[config.mk]
export PLATFORM = asap7
export DESIGN_NAME = mux4a1_collector
export DESIGN_NICKNAME = d
export VERILOG_FILES = /design/src/rtl/mux4a1_collector.sv
export SDC_FILE = /design/constraint.sdc
export NUM_CORES = 1
export LEC_CHECK = 0
export ABC_AREA = 1
export BUFFER_PORTS_ARGS = -buffer_cell BUFx2_ASAP7_75t_R
export CORE_MARGIN = 0.75
export CORE_UTILIZATION = 48
export CORNER = TC
export CTS_BUF_LIST = BUFx4_ASAP7_75t_R
export DETAILED_ROUTE_END_ITERATION = 8
export HOLD_SLACK_MARGIN = 2.0
export PLACE_DENSITY = 0.8
export SYNTH_ARGS = -nofsm -noshare
export SYNTH_HDL_FRONTEND = slang
export SYNTH_SLANG_ARGS = --single-unit
[constraint.sdc]
# times in ps, capacitances in fF
create_clock -name clk -period 410 [get_ports clk]
set_input_delay 82 -clock clk [delete_from_list [all_inputs] [get_ports clk]]
set_output_delay 82 -clock clk [all_outputs]
set_load 0.5 [all_outputs]
[src/rtl/mux4a1_collector.sv]
// mxv_pkg / mux4a1_collector
//
// Purpose: 4-to-1 collector. Four valid/ready input channels are arbitrated
// into a single registered output stage. Selector carries the index of the
// channel that produced Data_out, so a downstream Selector-steered demux can
// route the beat back out.
//
// Parameters:
//   RR_EN       1 = round-robin arbitration, 0 = fixed priority (ch0 highest)
//
// Ports:
//   clk                      rising-edge clock
//   rst_n                    asynchronous active-low reset
//   Data_in_0..3   (in)      channel payloads
//   Valid_in_0..3  (in)      channel n offers a beat
//   Ready_in_0..3  (out)     channel n beat accepted this cycle (combinational)
//   Data_out       (out)     registered collected payload
//   Selector       (out)     source channel of Data_out, registered with it
//   Valid_out      (out)     Data_out/Selector hold a beat
//   Ready_out      (in)      downstream accepts the beat

package mxv_pkg;
  typedef logic [7:0] uint8_t;
endpackage

module mux4a1_collector
  import mxv_pkg::*;
#(
  parameter bit RR_EN = 1'b1
) (
  input  logic       clk,
  input  logic       rst_n,
  input  uint8_t     Data_in_0,
  input  uint8_t     Data_in_1,
  input  uint8_t     Data_in_2,
  input  uint8_t     Data_in_3,
  input  logic       Valid_in_0,
  input  logic       Valid_in_1,
  input  logic       Valid_in_2,
  input  logic       Valid_in_3,
  output logic       Ready_in_0,
  output logic       Ready_in_1,
  output logic       Ready_in_2,
  output logic       Ready_in_3,
  output uint8_t     Data_out,
  output logic [1:0] Selector,
  output logic       Valid_out,
  input  logic       Ready_out
);

  logic [3:0] valid_vec;
  uint8_t     data_vec [4];

  logic       valid_q;
  uint8_t     data_q;
  logic [1:0] sel_q;
  logic [1:0] last_grant;

  logic       load;
  logic       any_valid;
  logic       accept;
  logic [1:0] winner;
  logic [1:0] scan_idx;

  assign valid_vec   = {Valid_in_3, Valid_in_2, Valid_in_1, Valid_in_0};
  assign data_vec[0] = Data_in_0;
  assign data_vec[1] = Data_in_1;
  assign data_vec[2] = Data_in_2;
  assign data_vec[3] = Data_in_3;

  // The output stage can take a new beat when it is empty or being drained
  // this cycle; this gives full throughput with Ready_out held high while
  // Valid_out itself stays purely registered.
  assign load = !valid_q || Ready_out;

  // Arbitration. Round-robin scans upward from the channel after the last
  // one granted, wrapping 3->0, so the 2-bit addition wraps for free.
  // Fixed priority scans downward so the lowest valid index wins last.
  always_comb begin
    winner    = 2'd0;
    any_valid = 1'b0;
    scan_idx  = 2'd0;
    if (RR_EN) begin
      for (int i = 0; i < 4; i++) begin
        scan_idx = last_grant + 2'(i + 1);
        if (!any_valid && valid_vec[scan_idx]) begin
          winner    = scan_idx;
          any_valid = 1'b1;
        end
      end
    end else begin
      for (int i = 3; i >= 0; i--) begin
        if (valid_vec[i]) begin
          winner    = 2'(i);
          any_valid = 1'b1;
        end
      end
    end
  end

  // rst_n gates the handshake so nothing is accepted while reset is held,
  // even though the cleared output stage would otherwise report load=1.
  assign accept = rst_n && load && any_valid;

  assign Ready_in_0 = accept && (winner == 2'd0);
  assign Ready_in_1 = accept && (winner == 2'd1);
  assign Ready_in_2 = accept && (winner == 2'd2);
  assign Ready_in_3 = accept && (winner == 2'd3);

  // One-entry output register. last_grant resets to 3 so channel 0 is the
  // first round-robin candidate after reset; it only moves on an accepted
  // input transfer. Data/Selector keep their old values when the stage empties.
  always_ff @(posedge clk or negedge rst_n) begin
    if (!rst_n) begin
      valid_q    <= 1'b0;
      data_q     <= 8'h00;
      sel_q      <= 2'b00;
      last_grant <= 2'b11;
    end else if (load) begin
      if (any_valid) begin
        valid_q <= 1'b1;
        data_q  <= data_vec[winner];
        sel_q   <= winner;
        if (RR_EN) begin
          last_grant <= winner;
        end
      end else begin
        valid_q <= 1'b0;
      end
    end
  end

  assign Data_out  = data_q;
  assign Selector  = sel_q;
  assign Valid_out = valid_q;

endmodule

# [Yosys cells after proc, flatten, opt, wreduce, memory -nomap -nowiden]
# Index checks and enable logic that the tools add are counted.
# W data, S select, Z words.
[classes] n_addsub=3 order_cmp=5 n_eq_ne=3 muxes=20 bitwise=1 n_reduce_logical=16
[op_table] op="$bmux W8 S2" count=1
[op_table] op="$mux W8" count=2
[op_table] op="$lt A2 B3 Y1 const B" count=4
[op_table] op="$logic_and A1 B1 Y1" count=9
[op_table] op="$mux W1" count=9
[op_table] op="$bmux W1 S2" count=4
[op_table] op="$mux W2" count=4
[op_table] op="$add A2 B2 Y2 const B" count=2
[op_table] op="$eq A2 B2 Y1 const B" count=2
[op_table] op="$logic_not A1 Y1" count=4
[op_table] op="$ge A3 B3 Y1 const B" count=1
[op_table] op="$not A2 Y3" count=1
[op_table] op="$add A2 B1 Y2 const B" count=1
[op_table] op="$eq A2 B1 Y1 const B" count=1
[op_table] op="$logic_not A2 Y1" count=1
[op_table] op="$reduce_and A2 Y1" count=1
[op_table] op="$logic_or A1 B1 Y1" count=1
[totals] regBits=13 in_bits=39 output_inout_bits=15 elab_cells=52

# [Longest topological paths before layout]
# Gate-level depths: netlist (run 1).
[logic_depth] ltp_word=17 ltp_mapped=13

# [Worst setup path before layout (run 1)]
# Ideal clock, no wire load.
[synth_timing] kind="reg-to-output" start="reg last_grant[0]" end="out Ready_in_3" t_arrival_ps=319.5 slack_ps=8.5 path_stages_with_launch=11 cell_sequence="DFFASRHQNx1 -> BUFx6f -> INVx2 -> NOR2x1 -> OAI22x1 -> OAI21x1 -> NAND2x2 -> OAI21x1 -> INVx1 -> AND2x2 -> AND3x1"
[synth_between] elab_chain_len=15
[synth_rtl] item="start, declared" line="57" text="logic [1:0] last_grant;"
[synth_rtl] item="start signal, assigned" line="125" text="last_grant <= winner;"
[synth_rtl] item="$add A2 B1 Y2" line="85" text="scan_idx = last_grant + 2'(i + 1);"
[synth_rtl] item="$bmux W1 S2" line="86" text="if (!any_valid && valid_vec[scan_idx]) begin"
[synth_rtl] item="$mux W1 (implied by the code)" line="86"
[synth_rtl] item="$mux W1" line="86"
[synth_rtl] item="$logic_not A1 Y1" line="86"
[synth_rtl] item="$logic_and A1 B1 Y1" line="86"
[synth_rtl] item="$mux W1" line="86"
[synth_rtl] item="$logic_not A1 Y1" line="86"
[synth_rtl] item="$logic_and A1 B1 Y1" line="86"
[synth_rtl] item="$mux W1" line="86"
[synth_rtl] item="$logic_not A1 Y1" line="86"
[synth_rtl] item="$logic_and A1 B1 Y1" line="86"
[synth_rtl] item="$mux W2 or $mux W1 (tied branches)" line="86"
[synth_rtl] item="$eq A2 B2 Y1 or $logic_and A1 B1 Y1 (tied branches)" line="108, 103"
[synth_rtl] item="$logic_and A1 B1 Y1 (*)" line="108" text="assign Ready_in_3 = accept && (winner == 2'd3);"
[synth_rtl] item="end, declared" line="44" text="output logic Ready_in_3,"
# Every way passes the cells marked *; elsewhere a longest branch is shown, timed or not. The select of a mux whose other input is x is not followed.

# [Final worst setup path (run 1)]
# Ends and elaborated chain as after synthesis.

==> impl_metrics.prom, run 1 <==
# TYPE chip_impl_metric gauge
chip_impl_info{name="status",value="finished, violations left"} 1
chip_impl_info{name="violated_checks",value="negative setup slack"} 1
chip_impl_info{name="synthDominantAreaCellType",value="DFFASRHQNx1"} 1
chip_impl_info{name="post_synth_main_area_contributors",value="DFFASRHQNx1 24%, AOI21x1 15%, NOR2x1 13%"} 1
chip_impl_metric{name="finalMaxSlewViolations",unit=""} 0
chip_impl_metric{name="antenna-diode-count",unit=""} 0
chip_impl_info{name="setup.worst_path.class",value="flop to output pin"} 1
chip_impl_metric{name="final_period_minus_worst_setup_slack",unit="ps"} 432
chip_impl_metric{name="timing.final.ws_setup",unit="ps"} -21.9
chip_impl_metric{name="die_w",unit="um"} 8.10
chip_impl_metric{name="clock_sinks",unit=""} 13
chip_impl_metric{name="syn_avg_cell_area",unit="sq um"} 0.120
chip_impl_info{name="startpoint_type",value="flop"} 1
chip_impl_metric{name="fillCellCount",unit=""} 246
chip_impl_metric{name="routabilityCongestion",unit=""} 0.500
chip_impl_metric{name="grt_max_degree",unit=""} 18
chip_impl_metric{name="worst_ep_arrival_time",unit="ps"} 350
chip_impl_info{name="layout_commonest_cell",value="BUFx2"} 1
chip_impl_info{name="min_path_type",value="input port to async pin"} 1
chip_impl_info{name="most-common-layout-cells",value="51 x BUFx2, 30 x NOR2x1, 27 x AOI21x1"} 1
chip_impl_metric{name="max_stage_delay",unit="ps"} 76
chip_impl_metric{name="cts.path.max_buffers",unit=""} 2
chip_impl_metric{name="worst-path-max-fanout",unit=""} 7
chip_impl_metric{name="drt_wl_total",unit="um"} 405
chip_impl_metric{name="sequential_cell_area",unit="sq um"} 4.93
chip_impl_metric{name="ys_ff_latch",unit=""} 13
chip_impl_metric{name="place.port_buffers",unit=""} 53
chip_impl_metric{name="gr_ovfl_total",unit=""} 0
chip_impl_metric{name="synthesis.yosys.warnings",unit=""} 1
chip_impl_metric{name="detailed_route_vias_per_instance",unit=""} 5.70
chip_impl_metric{name="number_of_global_route_vias_before_repair",unit=""} 1659
chip_impl_metric{name="relSlewSlack",unit="%"} 76.6
chip_impl_metric{name="first_pass_grt_wire_length",unit="um"} 696
chip_impl_metric{name="yosysUniqueCellTypes",unit=""} 22
chip_impl_info{name="root_buffer",value="BUFx4"} 1
chip_impl_metric{name="hpwlAfterDp",unit="um"} 339
chip_impl_metric{name="design.portCount",unit=""} 54
chip_impl_metric{name="row_count",unit=""} 24
chip_impl_metric{name="max_clock_freq",unit="MHz"} 2320
chip_impl_metric{name="clkLatencyLatePin",unit="ps"} 49
chip_impl_metric{name="tritoncts_buffers",unit=""} 3
chip_impl_metric{name="detailroute.via_count",unit=""} 1720
chip_impl_metric{name="synthesized_instance_count",unit=""} 175
chip_impl_metric{name="fp.dieH",unit="um"} 8.10
chip_impl_info{name="crit_slowest_cell",value="DFFASRHQNx1"} 1
chip_impl_metric{name="core_area",unit="sq um"} 42.7
chip_impl_metric{name="final_setup_violating_endpoints",unit=""} 4
chip_impl_metric{name="cts_hold_repair.buffers",unit=""} 0
chip_impl_metric{name="postRouteAntennaNets",unit=""} 0
chip_impl_info{name="critical_path.cell_chain",value="BUFx6f -> XOR2x2 -> OAI21x1 -> NAND2x1 -> NAND3x1 -> NAND3x1 -> AND2x2 -> AND3x1 -> BUFx3"} 1
chip_impl_metric{name="post_route_cells_drive_above_1_share",unit="%"} 34.6
chip_impl_metric{name="number_of_max_cap_violations",unit=""} 0
chip_impl_metric{name="drcViolationCount",unit=""} 0
chip_impl_metric{name="avgRoutedWirePerCell",unit="um"} 1.34
chip_impl_metric{name="num-nets-final",unit=""} 294
chip_impl_metric{name="cp.required",unit="ps"} 328
chip_impl_metric{name="area_occupied_by_multi_input_gates",unit="sq um"} 14.3
chip_impl_metric{name="drt_iter0_markers",unit=""} 2
chip_impl_metric{name="part_of_the_yosys_area_used_for_sequential_elements",unit="%"} 23.6
chip_impl_metric{name="worst-slew-pin-transition",unit="ps"} 75.0
chip_impl_metric{name="cts.reportedPaths.clkPinSlew",unit="ps"} 18
chip_impl_metric{name="synthToLayoutAreaGrowth",unit="%"} 34.8
chip_impl_metric{name="area_enclosed_by_the_die_boundary",unit="sq um"} 65.6
chip_impl_metric{name="synth_area",unit="sq um"} 20.9
chip_impl_metric{name="initial_core_util",unit="%"} 49.0
chip_impl_metric{name="track_usage",unit="%"} 8.04
chip_impl_metric{name="timing_hold_violations_final",unit=""} 0
chip_impl_metric{name="r2r_setup_slk",unit="ps"} 40
chip_impl_info{name="tritoncts",value="built"} 1
chip_impl_info{name="critPathMostFrequentCell",value="NAND3x1"} 1
chip_impl_metric{name="final.setup_skew",unit="ps"} 2.49
chip_impl_metric{name="hold_slack",unit="ps"} 38.4
chip_impl_metric{name="period_share",unit="%"} 105
chip_impl_metric{name="synth.top_cell.area_share",unit="%"} 23.6
chip_impl_metric{name="htreeDepth",unit=""} 1
chip_impl_info{name="setup_repair_after_global_routing_missed_its_margin",value="true"} 1
chip_impl_metric{name="detailedRoute.firstPassIterationCount",unit=""} 2
chip_impl_info{name="critPathCaptureType",value="output pin"} 1
[worst max-delay path: cells and delay by family (launching register included)]
kind	cells	cell delay, ps
and+or+nand+nor	5	120
DFF	1	76
buffers and inverters	2	49
xor gates and xnor gates	1	38
AOI/OAI and AO/OA	1	16
[Yosys cell counts]
cell and instances:
NOR2x1 31, AOI21x1 27, NAND2x1 27, INVx1 19, NAND3x1 15, DFFASRHQNx1 13
OAI21x1 10, AND2x2 5, BUFx2 5, AND3x1 4, AO21x1 4, BUFx6f 3
AND4x1 2, NOR3x1 2, BUFx3 1, INVx2 1, NAND2x2 1, OA21x2 1
OAI22x1 1, TIEHIx1 1, XNOR2x2 1, XOR2x2 1
[sequential cells by signal (all words and copies together) (netlist names)]
name / count
Valid_out: 1
Data_out: 8
last_grant: 2
Selector: 2
[final timing paths]
kind,cells past startpoint,endpoint,from
max in group asynchronous,1,last_grant[0],rst_n
max,9,Ready_in_3,last_grant[0]
min,1,Data_out[5],rst_n
min reg2reg,1,Valid_out,Valid_out
min in group clk,2,Valid_out,Ready_out
max reg2reg,13,Data_out[4],last_grant[0]
[stage by stage]
stage | setup slack [ps] | cell area [sq um] | util [%] | setup TNS (ps) | cells
global placement | 25.3 | 26.7 | 62.5 | 0 | 289
detailed placement | 21.1 | 26.7 | 62.5 | 0 | 289
floorplan | 8.51 | 21.4 | - | 0 | 187
CTS | -23.2 | 27.6 | 64.7 | -70.7 | 297
finish | -21.9 | 28.2 | 66.1 | -64.1 | 302
global route | -35.5 | 28.2 | 66.1 | -118 | 302
[layer usage]
layer,routed length [um],vias to the layer above,global-route usage (%)
M1,-,708,-
M2,158,887,18.4
M3,193,93,15.6
M4,34,32,2.00
M5,19,0,3.10
M6,0,0,0
M7,0,-,0
[logic make-up (layout without fill, tap and decap cells)]
kind of cell	count (synthesis)	in the layout	synth area share [%]
AO/OA/AOI/OAI	43	43	23.5
buffers and inverters	29	96	8.50
XOR/XNOR	2	2	1.53
flip-flops	13	13	23.6
AND/OR/NAND/NOR	87	87	42.7
other	1	13	0.209
[layout make-up]
| type | instances | share of cell area, % |
|---|---|---|
| flip-flops and latches | 13 | 17.5 |
| inverters | 20 | 3.15 |
| well taps | 48 | 4.96 |
| clock buffers | 4 | 1.45 |
| repair buffers | 72 | 20.3 |
| tie cells | 13 | 2.02 |
| multi-input cells | 132 | 50.6 |
[repair_timing]
action | 4_1_cts | 5_1_grt
pin swaps | 7 | 2
setup endpoints to repair | 4 | 4
resized for setup | 4 | 2
setup buffers | 4 | 5
Power of run 1 is not shown: default switching activity piles up to over one toggle a cycle in this logic, so the estimate is an artifact.
==> run 2: changes to the inputs <==
--- a/config.mk
+++ b/config.mk
@@ -5,15 +5,14 @@
 export SDC_FILE = /design/constraint.sdc
 export NUM_CORES = 1
 export LEC_CHECK = 0
-export ABC_AREA = 1
 export BUFFER_PORTS_ARGS = -buffer_cell BUFx2_ASAP7_75t_R
 export CORE_MARGIN = 0.75
-export CORE_UTILIZATION = 48
+export CORE_UTILIZATION = 45
 export CORNER = TC
 export CTS_BUF_LIST = BUFx4_ASAP7_75t_R
 export DETAILED_ROUTE_END_ITERATION = 8
 export HOLD_SLACK_MARGIN = 2.0
-export PLACE_DENSITY = 0.8
+export PLACE_DENSITY = 0.79
 export SYNTH_ARGS = -nofsm -noshare
 export SYNTH_HDL_FRONTEND = slang
 export SYNTH_SLANG_ARGS = --single-unit
==> run 2 against run 1 <==
The flow now finishes without violations. Largest cell class unchanged. Critical endpoint is now Ready_in_2. Cell area shrank 24%. First-iteration DRC count rose to 20 times the previous value. Critical path depth down 3. Final cell count decreased by 25%. Maximum frequency up 9.3%. Worst setup slack improved by 37 ps.
==> impl_metrics.prom, run 2 <==
# TYPE chip_impl_metric gauge
chip_impl_metric{name="avgRoutedWirePerCell",unit="um"} 1.66
chip_impl_metric{name="routedLengthm2",unit="um"} 120
chip_impl_metric{name="synth_area",unit="sq um"} 15.7
chip_impl_metric{name="finalMaxSlewViolations",unit=""} 0
chip_impl_info{name="post_synth_main_area_contributors",value="DFFASRHQNx1 31%, AOI221x1 13%, OA211x2 12%"} 1
chip_impl_metric{name="ys_ff_latch",unit=""} 13
chip_impl_metric{name="fp.dieH",unit="um"} 7.41
chip_impl_metric{name="wl_m4",unit="um"} 38
chip_impl_metric{name="static-leakage-power",unit="nW"} 13.8
chip_impl_metric{name="relSlewSlack",unit="%"} 73.0
chip_impl_metric{name="final_period_minus_worst_setup_slack",unit="ps"} 395
chip_impl_metric{name="timing.reg2reg.worst_path_depth",unit=""} 6
chip_impl_metric{name="die_w",unit="um"} 7.41
chip_impl_metric{name="antenna-diode-count",unit=""} 0
chip_impl_info{name="min_path_type",value="input port to async pin"} 1
chip_impl_metric{name="post_cts_resize_count",unit=""} 0
chip_impl_metric{name="detailedRoute.firstPassIterationCount",unit=""} 4
chip_impl_metric{name="max_clock_freq",unit="MHz"} 2530
chip_impl_metric{name="final.setup_skew",unit="ps"} 2.25
chip_impl_metric{name="routabilityCongestion",unit=""} 0.518
chip_impl_metric{name="final_setup_violating_endpoints",unit=""} 0
chip_impl_metric{name="num-nets-final",unit=""} 225
chip_impl_metric{name="first_pass_grt_wire_length",unit="um"} 589
chip_impl_info{name="yosys.cell_count.top_type",value="INVx1"} 1
chip_impl_metric{name="clkLatencyLatePin",unit="ps"} 49
chip_impl_metric{name="gr_ovfl_total",unit=""} 0
chip_impl_metric{name="post_route_cells_drive_above_1_share",unit="%"} 49.2
chip_impl_info{name="startpoint_type",value="flop"} 1
chip_impl_info{name="status",value="completed"} 1
chip_impl_metric{name="ir_worst_vdd",unit="V"} 0.00469
chip_impl_info{name="critical_path.cell_chain",value="INVx2 -> AO32x1 -> AO21x1 -> INVx1 -> AND4x1 -> BUFx2"} 1
chip_impl_info{name="synthDominantAreaCellType",value="DFFASRHQNx1"} 1
chip_impl_metric{name="drt_iter0_markers",unit=""} 40
chip_impl_metric{name="part_of_the_yosys_area_used_for_sequential_elements",unit="%"} 31.4
chip_impl_metric{name="final-instance-count-excl-fill",unit=""} 227
chip_impl_info{name="dominantRegCellSynth",value="DFFASRHQNx1"} 1
chip_impl_metric{name="p_total",unit="uW"} 162
chip_impl_metric{name="worst-path-max-fanout",unit=""} 9
chip_impl_metric{name="cts_hold_repair.buffers",unit=""} 0
chip_impl_metric{name="detailroute.via_count",unit=""} 1461
chip_impl_metric{name="power_density",unit="nW/um^2"} 7540
chip_impl_info{name="yosys-top-cells-count",value="22 x INVx1, 16 x OA211x2, 13 x DFFASRHQNx1, 13 x NAND2x1, 10 x AOI221x1"} 1
chip_impl_metric{name="fin_util",unit="%"} 64.3
chip_impl_info{name="critPathCaptureType",value="output pin"} 1
chip_impl_info{name="rr_startpoint",value="last_grant[1]"} 1
chip_impl_metric{name="number_of_global_route_vias_before_repair",unit=""} 1427
chip_impl_info{name="worst_r2r_dst",value="Data_out[5]"} 1
chip_impl_metric{name="synthesis.yosys.warnings",unit=""} 1
chip_impl_metric{name="drcViolationCount",unit=""} 0
chip_impl_metric{name="synthToLayoutAreaGrowth",unit="%"} 36.6
chip_impl_info{name="layout_commonest_cell",value="BUFx2"} 1
chip_impl_metric{name="cp.required",unit="ps"} 328
chip_impl_metric{name="core_area",unit="sq um"} 33.4
chip_impl_metric{name="hpwlAfterDp",unit="um"} 303
chip_impl_info{name="setup_repair_after_global_routing_missed_its_margin",value="false"} 1
chip_impl_metric{name="grt_max_degree",unit=""} 23
chip_impl_metric{name="max_stage_delay",unit="ps"} 85
chip_impl_metric{name="async_reset_ff_share",unit="%"} 100
chip_impl_metric{name="htreeDepth",unit=""} 1
chip_impl_metric{name="largest_register_ffs",unit=""} 8
chip_impl_metric{name="timing_hold_violations_final",unit=""} 0
chip_impl_metric{name="cts.path.max_buffers",unit=""} 2
chip_impl_metric{name="fillCellCount",unit=""} 183
chip_impl_metric{name="row_count",unit=""} 21
chip_impl_metric{name="design.portCount",unit=""} 54
chip_impl_info{name="tritoncts",value="built"} 1
chip_impl_metric{name="place.port_buffers",unit=""} 53
chip_impl_metric{name="setup_tns",unit="ps"} 0
chip_impl_info{name="cp_capture_point",value="Ready_in_2"} 1
chip_impl_metric{name="r2r_setup_slk",unit="ps"} 92
chip_impl_metric{name="synth.top_cell.area_share",unit="%"} 31.4
chip_impl_metric{name="synthesized_instance_count",unit=""} 118
chip_impl_metric{name="placed_cells_incl_taps",unit=""} 220
chip_impl_metric{name="tritoncts_buffers",unit=""} 3
chip_impl_metric{name="drt_wl_total",unit="um"} 376
chip_impl_metric{name="postRouteAntennaNets",unit=""} 0
chip_impl_metric{name="area_enclosed_by_the_die_boundary",unit="sq um"} 54.9
chip_impl_metric{name="worst-slew-pin-transition",unit="ps"} 86.5
chip_impl_metric{name="syn_avg_cell_area",unit="sq um"} 0.133
chip_impl_metric{name="period_share",unit="%"} 96.4
chip_impl_info{name="root_buffer",value="BUFx4"} 1
chip_impl_metric{name="detailed_route_vias_per_instance",unit=""} 6.44
chip_impl_info{name="most-common-layout-cells",value="53 x BUFx2, 22 x INVx1, 16 x OA211x2"} 1
chip_impl_metric{name="initial_core_util",unit="%"} 47.1
chip_impl_metric{name="worst_ep_arrival_time",unit="ps"} 313
chip_impl_metric{name="yosysUniqueCellTypes",unit=""} 26
chip_impl_metric{name="number_of_max_cap_violations",unit=""} 0
chip_impl_metric{name="track_usage",unit="%"} 8.67
chip_impl_info{name="setup.worst_path.class",value="flop to output pin"} 1
chip_impl_info{name="worstSetupStartpoint",value="last_grant[1]"} 1
chip_impl_metric{name="m3_wirelength",unit="um"} 200
chip_impl_metric{name="cts.reportedPaths.clkPinSlew",unit="ps"} 19
chip_impl_info{name="crit_slowest_cell",value="DFFASRHQNx1"} 1
chip_impl_metric{name="clock_sinks",unit=""} 13
## run 2: changes by cell type after synthesis, moves of 7 or more
cell      delta
AOI21x1     -24
AOI221x1    +10
NAND2x1     -14
NAND3x1     -15
NOR2x1      -30
OA211x2     +16
OAI21x1      -7
## run 2: cells by family (layout without fill, tap and decap cells)
group | count (synthesis) | count (layout) | synth area share [%]
buffers and inverters | 31 | 86 | 11.4
AO/OA/AOI/OAI | 47 | 47 | 41.7
other | 1 | 13 | 0.278
AND/OR/NAND/NOR | 26 | 26 | 15.3
flip-flops | 13 | 13 | 31.4
## run 2: metal layers
| metal | GRT usage, % | part of all wire, % | vias to the layer above |
|---|---|---|---|
| M1 | - | - | 556 |
| M2 | 17.3 | 32 | 763 |
| M3 | 19.6 | 53 | 112 |
| M4 | 2.49 | 10 | 30 |
| M5 | 2.70 | 4.5 | 0 |
| M6 | 0 | 0 | 0 |
| M7 | 0 | 0 | - |
## run 2: repair_timing
item,in CTS,in global routing
hold endpoints to repair,0,0
setup buffers,0,3
endpoints found under the setup margin,0,2
## run 2: how the worst min path moves through the flow
| stage | from | endpoint | slack (ps) |
|---|---|---|---|
| finish | rst_n | Data_out[3] | 35 |
| global route | rst_n | Data_out[3] | 38 |
| floorplan | Selector[1] | Selector[1] | 55 |
| detailed placement | Selector[1] | Selector[1] | 57 |
| CTS | rst_n | Data_out[3] | 37 |
| global placement | Selector[1] | Selector[1] | 57 |
## run 2: critical path, delay by kind of cell, from the launching register on
family,cells,cell delay (ps)
AOI/OAI and AO/OA,2,79
and+or+nand+nor,1,33
buffers and inverters,3,64
DFF,1,85
## run 2: stage by stage
step	hold slack (ps)	area [sq um]	setup WS, ps
after floorplan	54.8	16.2	76.1
after global placement	57.1	20.8	60.8
after detailed placement	57.2	20.8	54.4
after CTS	37.3	21.2	10.5
after global routing	37.6	21.5	4.80
final	35.5	21.5	14.8
## run 2: power by group
group | internal [mW] | switching, mW
Clock | 0.0175 | 0.0134
Combinational | 0.0374 | 0.0368
Sequential | 0.0478 | 0.00879
Total | 0.103 | 0.0590
## run 2: cell type report
cell class | count | area [sq um] | area share [%]
Timing Repair Buffer | 58 | 4.30 | 20.0
Inverter | 24 | 1.08 | 5.03
Tap cell | 42 | 1.22 | 5.71
Tie cell | 13 | 0.569 | 2.65
Sequential cell | 13 | 4.93 | 23.0
Clock buffer | 4 | 0.408 | 1.90
Multi-Input combinational cell | 73 | 8.95 | 41.7
Power figures use the tool's default switching activity.
==> run 3: changes to the inputs <==
--- a/config.mk
+++ b/config.mk
@@ -11,7 +11,7 @@
 export CORNER = TC
 export CTS_BUF_LIST = BUFx4_ASAP7_75t_R
 export DETAILED_ROUTE_END_ITERATION = 8
-export HOLD_SLACK_MARGIN = 2.0
+export HOLD_SLACK_MARGIN = 12.0
 export PLACE_DENSITY = 0.79
 export SYNTH_ARGS = -nofsm -noshare
 export SYNTH_HDL_FRONTEND = slang
==> constraint.sdc (replaced) <==
# times in ps, capacitances in fF
create_clock -name clk -period 330 [get_ports clk]
set_input_delay 66 -clock clk [delete_from_list [all_inputs] [get_ports clk]]
set_output_delay 66 -clock clk [all_outputs]
set_load 0.5 [all_outputs]
==> run 3 against run 2 <==
First-iteration DRC count shrank 80%. Global-route usage grew 0.21 points. Sequential share of layout area shrank 0.86 points. Die area is the same. The flow now finishes with violations (negative setup slack). Sequential power grew 22%. Critical path depth grew 1. Register-to-register slack lost 58 ps.
==> impl_metrics.prom, run 3 (same netlist as run 2, synthesis figures left out) <==
# TYPE chip_impl_metric gauge
chip_impl_metric{name="initial_core_util",unit="%"} 47.1
chip_impl_metric{name="worst_ep_arrival_time",unit="ps"} 283
chip_impl_metric{name="design.portCount",unit=""} 54
chip_impl_metric{name="area_occupied_by_multi_input_gates",unit="sq um"} 8.98
chip_impl_metric{name="synthToLayoutAreaGrowth",unit="%"} 41.8
chip_impl_metric{name="tritoncts_buffers",unit=""} 3
chip_impl_metric{name="sequential_cell_area",unit="sq um"} 4.93
chip_impl_metric{name="period_share",unit="%"} 106
chip_impl_metric{name="first_pass_grt_wire_length",unit="um"} 599
chip_impl_metric{name="cts.path.max_buffers",unit=""} 2
chip_impl_metric{name="worst-path-max-fanout",unit=""} 5
chip_impl_metric{name="drt_iter0_markers",unit=""} 8
chip_impl_metric{name="num-nets-final",unit=""} 233
chip_impl_info{name="worst_path_dominant_cell_family",value="compound AO/OA/AOI/OAI gates"} 1
chip_impl_info{name="layout_commonest_cell",value="BUFx2"} 1
chip_impl_info{name="tritoncts",value="built"} 1
chip_impl_metric{name="largest_register_ffs",unit=""} 8
chip_impl_metric{name="number_of_max_cap_violations",unit=""} 0
chip_impl_metric{name="place.port_buffers",unit=""} 53
chip_impl_metric{name="finished_layout_cell_area",unit="sq um"} 22.3
chip_impl_metric{name="grt_max_degree",unit=""} 18
chip_impl_metric{name="area_enclosed_by_the_die_boundary",unit="sq um"} 54.9
chip_impl_metric{name="gr_ovfl_total",unit=""} 0
chip_impl_metric{name="power_density",unit="nW/um^2"} 9380
chip_impl_metric{name="hpwlAfterDp",unit="um"} 305
chip_impl_info{name="crit_slowest_cell",value="DFFASRHQNx1"} 1
chip_impl_metric{name="max_stage_delay",unit="ps"} 62
chip_impl_metric{name="timing.critical_path.buf_inv",unit=""} 3
chip_impl_metric{name="avgRoutedWirePerCell",unit="um"} 1.61
chip_impl_metric{name="finalMaxSlewViolations",unit=""} 0
chip_impl_metric{name="final_setup_violating_endpoints",unit=""} 4
chip_impl_metric{name="clkLatencyLatePin",unit="ps"} 48
chip_impl_metric{name="fillCellCount",unit=""} 182
chip_impl_metric{name="drcViolationCount",unit=""} 0
chip_impl_metric{name="detailedRoute.firstPassIterationCount",unit=""} 4
chip_impl_metric{name="post_route_cells_drive_above_1_share",unit="%"} 53.4
chip_impl_metric{name="detailroute.via_count",unit=""} 1481
chip_impl_metric{name="relSlewSlack",unit="%"} 71.9
chip_impl_info{name="violated_checks",value="negative setup slack"} 1
chip_impl_metric{name="cp.required",unit="ps"} 264
chip_impl_metric{name="detailed_route_vias_per_instance",unit=""} 6.30
chip_impl_metric{name="track_usage",unit="%"} 8.88
chip_impl_info{name="critPathMostFrequentCell",value="BUFx3"} 1
chip_impl_metric{name="preCtsSetupSlack",unit="ps"} 19.1
chip_impl_info{name="setup.worst_path.class",value="flop to output pin"} 1
chip_impl_metric{name="postRouteAntennaNets",unit=""} 0
chip_impl_metric{name="row_count",unit=""} 21
chip_impl_metric{name="timing.final.ws_setup",unit="ps"} -19.3
chip_impl_metric{name="ir_worst_vdd",unit="V"} 0.00627
chip_impl_metric{name="drt_wl_total",unit="um"} 379
chip_impl_metric{name="worst-slew-pin-transition",unit="ps"} 89.8
chip_impl_metric{name="max_clock_freq",unit="MHz"} 2860
chip_impl_info{name="startpoint_type",value="flop"} 1
chip_impl_info{name="critical_path.cell_chain",value="BUFx3 -> AND2x4 -> AO21x1 -> AO221x2 -> INVx2 -> AND4x1 -> BUFx3"} 1
chip_impl_info{name="critPathCaptureType",value="output pin"} 1
chip_impl_metric{name="antenna-diode-count",unit=""} 0
chip_impl_metric{name="static-leakage-power",unit="nW"} 15.0
chip_impl_metric{name="core_area",unit="sq um"} 33.4
chip_impl_info{name="status",value="finished, violations left"} 1
chip_impl_info{name="most-common-layout-cells",value="49 x BUFx2, 20 x INVx1, 17 x BUFx3"} 1
chip_impl_info{name="min_path_type",value="input port to async pin"} 1
chip_impl_metric{name="routabilityCongestion",unit=""} 0.528
chip_impl_info{name="setup_repair_after_global_routing_missed_its_margin",value="true"} 1
chip_impl_metric{name="number_of_global_route_vias_before_repair",unit=""} 1508
chip_impl_metric{name="p_total",unit="uW"} 209
chip_impl_metric{name="clock_sinks",unit=""} 13
chip_impl_metric{name="cts.reportedPaths.clkPinSlew",unit="ps"} 17
chip_impl_metric{name="final.setup_skew",unit="ps"} 1.57
chip_impl_metric{name="final_period_minus_worst_setup_slack",unit="ps"} 349
chip_impl_metric{name="die_w",unit="um"} 7.41
chip_impl_metric{name="post_dp_cell_area",unit="sq um"} 21.1
chip_impl_metric{name="htreeDepth",unit=""} 1
chip_impl_metric{name="timing_hold_violations_final",unit=""} 0
chip_impl_metric{name="fp.dieH",unit="um"} 7.41
chip_impl_info{name="root_buffer",value="BUFx4"} 1
[run 3: cell type report]
type	instances	area share, %
multi-input combinational	73	40.3
timing repair buffer	66	22.7
sequential	13	22.1
tap	42	5.49
inverter	24	5.04
tie	13	2.55
clock buffer	4	1.83
[run 3: per-stage QoR]
step	hold slack [ps]	utilization, %	instances	TNS [ps]
after floorplan	39.3	-	130	0
after global placement	57.1	63.1	223	0
after detailed placement	57.6	63.1	223	0
after CTS	21.7	66.2	233	-45.2
after global routing	21.2	66.8	235	-84.0
final	21.1	66.8	235	-51.7
[run 3: per-layer routing]
metal / wire length (um) / share of wire (%) / track usage, % / up-vias
M1: - / - / - / 572
M2: 117 / 31 / 17.2 / 760
M3: 202 / 53 / 20.5 / 116
M4: 39 / 10 / 2.81 / 33
M5: 19 / 5.0 / 2.45 / 0
M6: 0 / 0 / 0 / 0
M7: 0 / 0 / 0 / -
[run 3: timing repair]
item                       4_1_cts  5_1_grt
gates cloned                     0        0
pin swaps                        2        2
gates resized for setup          7        2
setup endpoints to repair        4        4
setup buffers                    6        2
hold buffers                     0        0
[run 3: where the power goes]
group / switching [mW] / internal (mW)
registers: 0.00939 / 0.0595
clock network: 0.0151 / 0.0217
logic: 0.0494 / 0.0540
[run 3: worst paths after layout]
path	start	end	slack, ps	cells after the start
max reg2reg	last_grant[1]	Data_out[2]	33	7
min in group clk	Data_in_3[6]	Data_out[6]	43	3
max	last_grant[1]	Ready_in_0	-19	7
max in group asynchronous	rst_n	last_grant[1]	265	1
min	rst_n	Data_out[3]	21	1
min reg2reg	Selector[1]	Selector[1]	57	1
